[src/rtl/fft_spectrum_binner.sv]
// Purpose: folds the lower half of an FFT frame into NUM_BARS peak-hold magnitude bars and exposes them through a stable display bank.
// Latency: two pipeline stages per beat; frame_done/frame_err pulse in the 3rd cycle after the final beat is accepted.
// Backpressure: tready drops for exactly three cycles at each frame end while the pipeline drains and the banks commit.
module fft_spectrum_binner #(
    parameter int FFT_LEN  = 256,
    parameter int NUM_BARS = 16,
    parameter int MAG_W    = 16
) (
    input  logic                        aclk,
    input  logic                        aresetn,
    input  logic [31:0]                 s_axis_tdata,
    input  logic [15:0]                 s_axis_tuser,
    input  logic                        s_axis_tvalid,
    output logic                        s_axis_tready,
    input  logic                        s_axis_tlast,
    input  logic [$clog2(NUM_BARS)-1:0] bar_rd_addr,
    output logic [MAG_W-1:0]            bar_rd_data,
    output logic                        frame_done,
    output logic                        frame_err
);

    localparam int K_W   = $clog2(FFT_LEN);
    localparam int BAR_W = $clog2(NUM_BARS);

    typedef enum logic [1:0] {ACCUM, DRAIN1, DRAIN2, COMMIT} state_t;

    state_t             state_q;
    state_t             state_d;
    logic               live_q;
    logic               err_q;
    logic [K_W-1:0]     cnt_q;

    logic               accept;
    logic               cnt_last;
    logic               frame_end;

    logic [15:0]        re_abs;
    logic [15:0]        im_abs;
    logic               s1_vld;
    logic               s1_inr;
    logic [BAR_W-1:0]   s1_bin;
    logic [15:0]        s1_re;
    logic [15:0]        s1_im;
    logic [15:0]        mag_max;
    logic [15:0]        mag_min;
    logic [MAG_W-1:0]   mag;

    logic [MAG_W-1:0]   work_bank [NUM_BARS];
    logic [MAG_W-1:0]   disp_bank [NUM_BARS];

    logic               unused_tuser;

    assign unused_tuser = ^s_axis_tuser[15:K_W];

    // tready is purely a function of registered state; live_q keeps it low through reset.
    assign s_axis_tready = live_q && (state_q == ACCUM);
    assign accept        = s_axis_tvalid && s_axis_tready;
    assign cnt_last      = (cnt_q == K_W'(FFT_LEN - 1));
    assign frame_end     = accept && (s_axis_tlast || cnt_last);

    // Magnitude of a 16-bit two's complement value; -32768 maps to 32768 within 16 bits.
    assign re_abs = s_axis_tdata[31] ? (~s_axis_tdata[31:16] + 16'd1) : s_axis_tdata[31:16];
    assign im_abs = s_axis_tdata[15] ? (~s_axis_tdata[15:0] + 16'd1) : s_axis_tdata[15:0];

    // Alpha-max-plus-beta-min estimate; peaks at 49152 so it cannot overflow MAG_W.
    assign mag_max = (s1_re >= s1_im) ? s1_re : s1_im;
    assign mag_min = (s1_re >= s1_im) ? s1_im : s1_re;
    assign mag     = MAG_W'(mag_max) + MAG_W'(mag_min >> 1);

    assign bar_rd_data = disp_bank[bar_rd_addr];

    // Marks the first edge after reset release so tready can rise.
    always_ff @(posedge aclk or negedge aresetn) begin
        if (!aresetn) begin
            live_q <= 1'b0;
        end else begin
            live_q <= 1'b1;
        end
    end

    // Stage 1: register absolute values, bar index and lower-half flag.
    always_ff @(posedge aclk or negedge aresetn) begin
        if (!aresetn) begin
            s1_vld <= 1'b0;
            s1_inr <= 1'b0;
            s1_bin <= '0;
            s1_re  <= '0;
            s1_im  <= '0;
        end else begin
            s1_vld <= accept;
            s1_inr <= ~s_axis_tuser[K_W-1];
            s1_bin <= s_axis_tuser[K_W-2 -: BAR_W];
            s1_re  <= re_abs;
            s1_im  <= im_abs;
        end
    end

    // Beat counter: counts accepted beats, rewinds when the frame is committed.
    always_ff @(posedge aclk or negedge aresetn) begin
        if (!aresetn) begin
            cnt_q <= '0;
        end else if (state_q == COMMIT) begin
            cnt_q <= '0;
        end else if (accept) begin
            cnt_q <= cnt_q + K_W'(1);
        end
    end

    // Remember whether the frame that just ended was malformed.
    always_ff @(posedge aclk or negedge aresetn) begin
        if (!aresetn) begin
            err_q <= 1'b0;
        end else if (frame_end) begin
            err_q <= (s_axis_tlast != cnt_last);
        end
    end

    // Stage 2 / working bank: peak-hold per bar, wiped whenever a frame is retired.
    always_ff @(posedge aclk or negedge aresetn) begin
        if (!aresetn) begin
            for (int i = 0; i < NUM_BARS; i++) work_bank[i] <= '0;
        end else if (state_q == COMMIT) begin
            for (int i = 0; i < NUM_BARS; i++) work_bank[i] <= '0;
        end else if (s1_vld && s1_inr && (mag > work_bank[s1_bin])) begin
            work_bank[s1_bin] <= mag;
        end
    end

    // Display bank: takes a parallel snapshot of the working bank only for good frames.
    always_ff @(posedge aclk or negedge aresetn) begin
        if (!aresetn) begin
            for (int i = 0; i < NUM_BARS; i++) disp_bank[i] <= '0;
        end else if ((state_q == COMMIT) && !err_q) begin
            for (int i = 0; i < NUM_BARS; i++) disp_bank[i] <= work_bank[i];
        end
    end

    // FSM state register.
    always_ff @(posedge aclk or negedge aresetn) begin
        if (!aresetn) begin
            state_q <= ACCUM;
        end else begin
            state_q <= state_d;
        end
    end

    // FSM next state and frame status pulses.
    always_comb begin
        state_d    = state_q;
        frame_done = 1'b0;
        frame_err  = 1'b0;
        case (state_q)
            ACCUM:  if (frame_end) state_d = DRAIN1;
            DRAIN1: state_d = DRAIN2;
            DRAIN2: state_d = COMMIT;
            COMMIT: begin
                state_d    = ACCUM;
                frame_done = ~err_q;
                frame_err  = err_q;
            end
            default: state_d = ACCUM;
        endcase
    end

endmodule

[config.mk]
export PLATFORM = asap7
export DESIGN_NAME = fft_spectrum_binner
export DESIGN_NICKNAME = d
export VERILOG_FILES = /design/src/rtl/fft_spectrum_binner.sv
export SDC_FILE = /design/constraint.sdc
export NUM_CORES = 1
export LEC_CHECK = 0
export BUFFER_PORTS_ARGS = -buffer_cell BUFx4_ASAP7_75t_R
export CORE_ASPECT_RATIO = 0.6
export CORE_MARGIN = 1
export CORE_UTILIZATION = 55
export CORNER = TC
export CTS_CLUSTER_SIZE = 25
export DETAILED_ROUTE_END_ITERATION = 8
export PLACE_DENSITY = 0.74
export SYNTH_ARGS = -nofsm -noshare
export SYNTH_HDL_FRONTEND = slang
export SYNTH_SLANG_ARGS = --single-unit
[constraint.sdc]
# times in ps, capacitances in fF
create_clock -name aclk -period 1134 [get_ports aclk]
set_clock_uncertainty 20 [all_clocks]
set_input_delay 226.8 -clock aclk [delete_from_list [all_inputs] [get_ports aclk]]
set_output_delay 226.8 -clock aclk [all_outputs]
set_load 0.5 [all_outputs]
==> flow_metrics.py, run 1 <==
metrics = {
    "route": {
        "postRouteWirelength_mm": 12.3,
        "drc": 0,
        "wl_per_cell_um": 3.31,
        "wl_m2_mm": 3.94,
        "num_vias": 33900,
        "via_per_inst": 9.16,
        "ant_nets": 0,
        "routed-wl-m3_mm": 5.53,
        "top_layer_used": "M7",
        "firstDrtPassIters": 5,
        "drtIter0Drc": 1167,
        "m4WireLength_mm": 2.55,
    },
    "floorplanning": {
        "die_area_um2": 968,
        "die_w_um": 39.5,
        "core_um2": 839,
        "initial_core_util": 0.553,
        "rows": 83,
        "die_h_um": 24.5,
        "pin_count": 75,
    },
    "worst_setup_path": {
        "cp-start-kind": "flip-flop",
        "crit_fanout": 25,
        "ff2ff_path_depth": 20,
        "worstSetupPathType": "reg2reg",
        "critical_path.endpoint_type": "flip-flop",
        "arrival_ps": 1116,
        "required_ps": 1187,
    },
    "timing": {
        "fin_crit_sh": 0.938,
        "max_freq_mhz": 940,
        "tightest_slew_ps": 327,
        "setup_violations": 0,
        "min_period_ps": 1063,
        "finalHoldViolations": 0,
        "worst_slack_ps": 70.6,
        "relSlewSlack": -0.0209,
        "tns_ps": 0,
        "maxSlewViolCount": 15,
        "rsz0062_at_grt": "no",
    },
    "placement": {
        "place_hpwl_mm": 7.94,
        "gp_congestion": 0.616,
        "io_buffer_count": 63,
        "placed_area_um2": 483,
        "place_ws_ps": 107,
        "place_inst": 3651,
    },
    "cts": {
        "numCtsBuffers": 28,
        "hold_buffers": 0,
        "cts_resized": 0,
        "cts_tree": "done",
        "cts_root_buf": "BUFx8",
        "cts.sinks": 562,
        "clockBufferDepth": 3,
        "clk_latency_ps": 108,
        "clk_pin_slew_ps": 21,
        "postCtsSetupRepairBufs": 0,
        "h-tree-depth": 1,
    },
    "min_path": {
        "hold_depth": 1,
        "hold_class": "reg2reg",
    },
    "yosys": {
        "ys_ff_latch": 562,
        "synthXorXnorAreaFrac": 0.0309,
        "ys_async_sr_fraction": 1.00,
        "seq_area_frac_synth": 0.459,
        "dominantRegCellSynth": "DFFASRHQNx1",
        "yosysWarnings": 1,
        "synth_compound_area_frac": 0.275,
        "synth_area_leaders": "DFFASRHQNx1 46%, OAI22x1 10%, NAND2x1 5.9%",
        "synthAdderAreaFrac": 0.00468,
        "synth_comb_area_leader": "compound AO/OA/AOI/OAI gates",
        "synth_top_area_share": 0.459,
        "mappedNetlistArea_um2": 464,
        "syn_avg_cell_area_um2": 0.153,
        "synthCells": 3040,
        "synth_area_leader_cell": "DFFASRHQNx1",
        "synth-simple-area-share": 0.154,
        "synthDistinctLibCells": 47,
    },
    "pwr": {
        "power_frac_comb": 0.403,
        "net-switching-power_uw": 591,
        "p_seq_frac": 0.288,
        "powerDensity_nw_per_um2": 2620,
        "vdd_ir_drop_max_uv": 1450,
        "switching_share": 0.456,
        "intPower_uw": 705,
        "power_leakage_nw": 349,
        "clockPowerShare": 0.309,
    },
    "final_layout": {
        "n_fill_cell": 4057,
        "nNetsFinal": 3531,
        "area_growth_syn_to_layout_pct": 6.63,
        "layout-drive-gt1-share": 0.216,
        "final_common_cell": "TIEHIx1",
        "diodes": 0,
        "fin_cells": 3699,
        "fin_util": 0.590,
        "stdcell_area_um2": 495,
        "layout_common_cells": "563 x TIEHIx1, 562 x DFFASRHQNx1, 322 x OAI22x1",
    },
    "outcome": {
        "failed_checks": "max-slew violations",
        "status": "finished, violations left",
    },
    "grt": {
        "grt_max_degree": 148,
        "grt_overflow": 0,
        "grt_pass1_vias": 29000,
        "grt_use_total": 0.149,
        "grt_pass1_wl_mm": 17.9,
    },
    "run": {
        "maxCapViolations": 0,
    },
}
cell type report:
cell class | count | area [um^2] | area share
tap | 208 | 6.07 | 0.0123
clock inverter | 6 | 0.481 | 0.000973
inverter | 225 | 9.91 | 0.0200
multi-input combinational | 1960 | 216 | 0.436
clock buffer | 41 | 10.7 | 0.0217
sequential | 562 | 213 | 0.431
timing repair buffer | 134 | 14.0 | 0.0283
tie | 563 | 24.6 | 0.0498
per-layer routing:
| layer | vias to the layer above | global-route usage |
|---|---|---|
| M1 | 11000 | - |
| M2 | 19000 | 0.377 |
| M3 | 3627 | 0.280 |
| M4 | 264 | 0.0657 |
| M5 | 10 | 0.0163 |
| M6 | 2 | 0.000253 |
| M7 | - | 0 |
through the flow:
step	hold WS [ps]	total power [mW]
2_1_floorplan	35.2	0.814
3_3_place_gp	37.0	0.885
3_5_place_dp	37.3	0.892
5_1_grt	37.7	1.32
6_report	36.7	1.30
4_1_cts	37.1	1.28
cells by family after synthesis:
logic type               Yosys count
AO/OA/AOI/OAI                   1058
AND/OR/NAND/NOR                  797
flip-flops                       562
buffers and inverters            517
XOR/XNOR                          89
adder cells (fa/ha/maj)           16
other                              1
flip-flops by register name, summed over array words and instances, names as in the netlist:
signal / cells
s1_inr: 1
state_q: 2
s1_vld: 1
err_q: 1
s1_re: 16
disp_bank: 256
work_bank: 256
s1_bin: 4
live_q: 1
cnt_q: 8
s1_im: 16
synth_stat cells, drive strengths merged (2+ instances only):
cell	count
DFFASRHQN	562
OAI22	322
NAND2	313
BUF	292
INV	225
OA21	191
OA211	185
AND3	155
AO21	152
OR3	148
AOI21	133
XOR2	46
OR2	43
XNOR2	43
NOR2	34
AND4	32
OAI21	31
AND2	30
OR4	20
MAJ	15
AO221	11
OR5	10
AO32	9
NAND3	6
OA31	6
AND5	4
AO211	4
OA22	4
AOI211	3
AOI22	2
NOR3	2
worst max-delay path: stages (launching register included):
cell,delay (ps)
DFFASRHQNx1,96
OR2x2,41
AO22x1,29
AOI211x1,28
OAI21x1,30
NAND2x1,98
OR4x1,44
AND2x2,24
FAx1,25
AO32x1,45
NAND2x1,36
AO21x1,25
AND4x1,38
OR2x2,65
XNOR2x2,53
OR4x1,42
AO221x2,48
AND2x4,29
OR5x1,108
BUFx3,63
OAI22x1,20
path summary, 6_finish.rpt:
check	slack [ps]	to	startpoint
setup / recovery	71	work_bank[71]	s1_re[12]
hold / removal	37	disp_bank[166]	disp_bank[166]
setup reg to reg	71	work_bank[71]	s1_re[12]
hold reg to reg	37	disp_bank[166]	disp_bank[166]
max in group asynchronous	753	disp_bank[74]	aresetn
min in group asynchronous	103	s1_re[2]	aresetn
power groups by stage:
stage                     registers [mW]  logic (mW)  clock network, mW
after floorplan                    0.372       0.442                  0
after global placement             0.382       0.503                  0
after detailed placement           0.383       0.510                  0
after CTS                          0.374       0.510              0.399
after global routing               0.374       0.534              0.415
final                              0.373       0.522              0.401
Note: power is estimated with default switching activity, not from simulation.
==> inputs of run 2 (changes only) <==
--- a/config.mk
+++ b/config.mk
@@ -8,11 +8,10 @@
 export BUFFER_PORTS_ARGS = -buffer_cell BUFx4_ASAP7_75t_R
 export CORE_ASPECT_RATIO = 0.6
 export CORE_MARGIN = 1
-export CORE_UTILIZATION = 55
+export CORE_UTILIZATION = 46
 export CORNER = TC
 export CTS_CLUSTER_SIZE = 25
 export DETAILED_ROUTE_END_ITERATION = 8
-export PLACE_DENSITY = 0.74
 export SYNTH_ARGS = -nofsm -noshare
 export SYNTH_HDL_FRONTEND = slang
 export SYNTH_SLANG_ARGS = --single-unit
==> flow_metrics.py, run 2 (same netlist as run 1, synthesis figures left out) <==
metrics = {
    "worst_setup_path": {
        "worst_path_largest_cell_delay_ps": 107,
        "cp-start-kind": "flip-flop",
        "cp_cell_sequence": "OR2x2 -> AO22x1 -> AOI211x1 -> OAI21x1 -> NAND2x1 -> OR4x1 -> AND2x2 -> FAx1 -> AO32x1 -> NAND2x1 -> AO21x1 -> NAND2x1 -> XNOR2x2 -> BUFx3 -> XNOR2x2 -> OR4x1 -> OA31x2 -> AND2x4 -> OR4x1 -> BUFx3 -> OAI22x1",
        "worstSetupPathType": "reg2reg",
        "worst_r2r_endpoint": "work_bank[37]",
        "cp_num_buf_inv": 2,
        "cpMaxStageDelayCell": "OR4x1",
        "required_ps": 1195,
        "path_delay_family": "simple AND/OR/NAND/NOR gates",
        "ff2ff_path_depth": 21,
        "arrival_ps": 1098,
        "crit_fanout": 25,
        "r2r-start": "s1_re[12]",
        "critical_path.endpoint_type": "flip-flop",
        "reg2reg_slack_ps": 96,
    },
    "timing": {
        "maxSlewViolCount": 124,
        "rsz0062_at_grt": "no",
        "min_period_ps": 1038,
        "tns_ps": 0,
        "worst_slack_ps": 96.1,
        "relSlewSlack": -0.252,
        "fin_crit_sh": 0.915,
        "tightest_slew_ps": 401,
        "setup_violations": 0,
        "max_freq_mhz": 964,
        "whs_ps": 36.7,
        "finalHoldViolations": 0,
    },
    "placement": {
        "place_inst": 3678,
        "place_ws_ps": 131,
        "gp_congestion": 0.586,
        "io_buffer_count": 63,
        "place_hpwl_mm": 8.31,
        "placed_area_um2": 485,
    },
    "floorplanning": {
        "pin_count": 75,
        "rows": 90,
        "die_area_um2": 1140,
        "core_um2": 995,
        "initial_core_util": 0.466,
        "die_w_um": 43.0,
        "die_h_um": 26.6,
    },
    "grt": {
        "grt_pass1_wl_mm": 18.7,
        "grt_pass1_vias": 28400,
        "grt_use_total": 0.135,
        "grt_max_degree": 162,
        "grt_overflow": 0,
    },
    "cts": {
        "cts_tree": "done",
        "clk_pin_slew_ps": 18,
        "numCtsBuffers": 29,
        "clockBufferDepth": 3,
        "cts_resized": 0,
        "cts.sinks": 562,
        "cts_root_buf": "BUFx8",
        "h-tree-depth": 1,
        "hold_buffers": 0,
        "clk_latency_ps": 108,
        "postCtsSetupRepairBufs": 0,
    },
    "route": {
        "num_vias": 34500,
        "via_per_inst": 9.26,
        "drc": 0,
        "ant_nets": 0,
        "drtIter0Drc": 1017,
        "wl_per_cell_um": 3.54,
        "firstDrtPassIters": 5,
        "postRouteWirelength_mm": 13.2,
    },
    "final_layout": {
        "fin_util": 0.500,
        "stdcell_area_um2": 497,
        "layout_common_cells": "563 x TIEHIx1, 562 x DFFASRHQNx1, 322 x OAI22x1",
        "final_common_cell": "TIEHIx1",
        "reg.largest.list": "disp_bank x256, work_bank x256",
        "nNetsFinal": 3540,
        "layout-drive-gt1-share": 0.219,
        "fin_cells": 3730,
        "area_growth_syn_to_layout_pct": 7.12,
        "diodes": 0,
    },
    "outcome": {
        "status": "finished, violations left",
        "failed_checks": "max-slew violations",
    },
    "pwr": {
        "power_leakage_nw": 352,
        "vdd_ir_drop_max_uv": 1360,
        "powerDensity_nw_per_um2": 2670,
        "fin_total_pwr_mw": 1.33,
    },
    "run": {
        "maxCapViolations": 0,
    },
    "min_path": {
        "hold_depth": 1,
        "hold_start": "work_bank[128]",
        "hold_end": "work_bank[128]",
        "hold_class": "reg2reg",
    },
}
[run 2: changes by cell type in the layout (fill, tap and decap cells not counted), sizes merged]
cell,before,now
BUF,175,181
CKINVDC,0,1
INV,231,237
[run 2: how the worst max path moves through the flow]
stage | endpoint | slack, ps | start | cells after the start
after floorplan | work_bank[133] | 315 | s1_re[15] | 23
after global placement | work_bank[51] | 141 | s1_re[12] | 21
after detailed placement | work_bank[32] | 131 | s1_re[12] | 21
after CTS | work_bank[39] | 115 | s1_re[12] | 21
after global routing | work_bank[37] | 81 | s1_re[12] | 21
final | work_bank[37] | 96 | s1_re[12] | 21
[run 2: cell type report]
cell class,count,area (um^2)
tie,563,24.6
clock inverter,13,1.33
multi-input combinational,1960,216
inverter,225,9.91
sequential,562,213
tap,226,6.59
clock buffer,39,10.6
timing repair buffer,142,15.1
fill,4866,498
[run 2: power breakdown]
group	switching, mW	internal (mW)	total, mW
Combinational	0.378	0.165	0.543
Sequential	0.0229	0.349	0.372
Clock	0.212	0.201	0.414
Total	0.613	0.715	1.33
[run 2: worst reg2reg max path: cells and delay by family, from the launching register on]
kind | cells | stage delay [ps]
simple gates | 9 | 454
compound gates | 7 | 227
buf+inv | 2 | 107
flops | 1 | 95
xor+xnor | 2 | 84
fa+ha+maj | 1 | 24
[run 2: metal layers]
layer	GRT usage	vias up	wire, um
M7	0	-	0
M6	0	0	1
M5	0.0126	4	209
M4	0.0476	218	2090
M3	0.248	3263	5830
M2	0.357	20000	5060
M1	-	11000	-
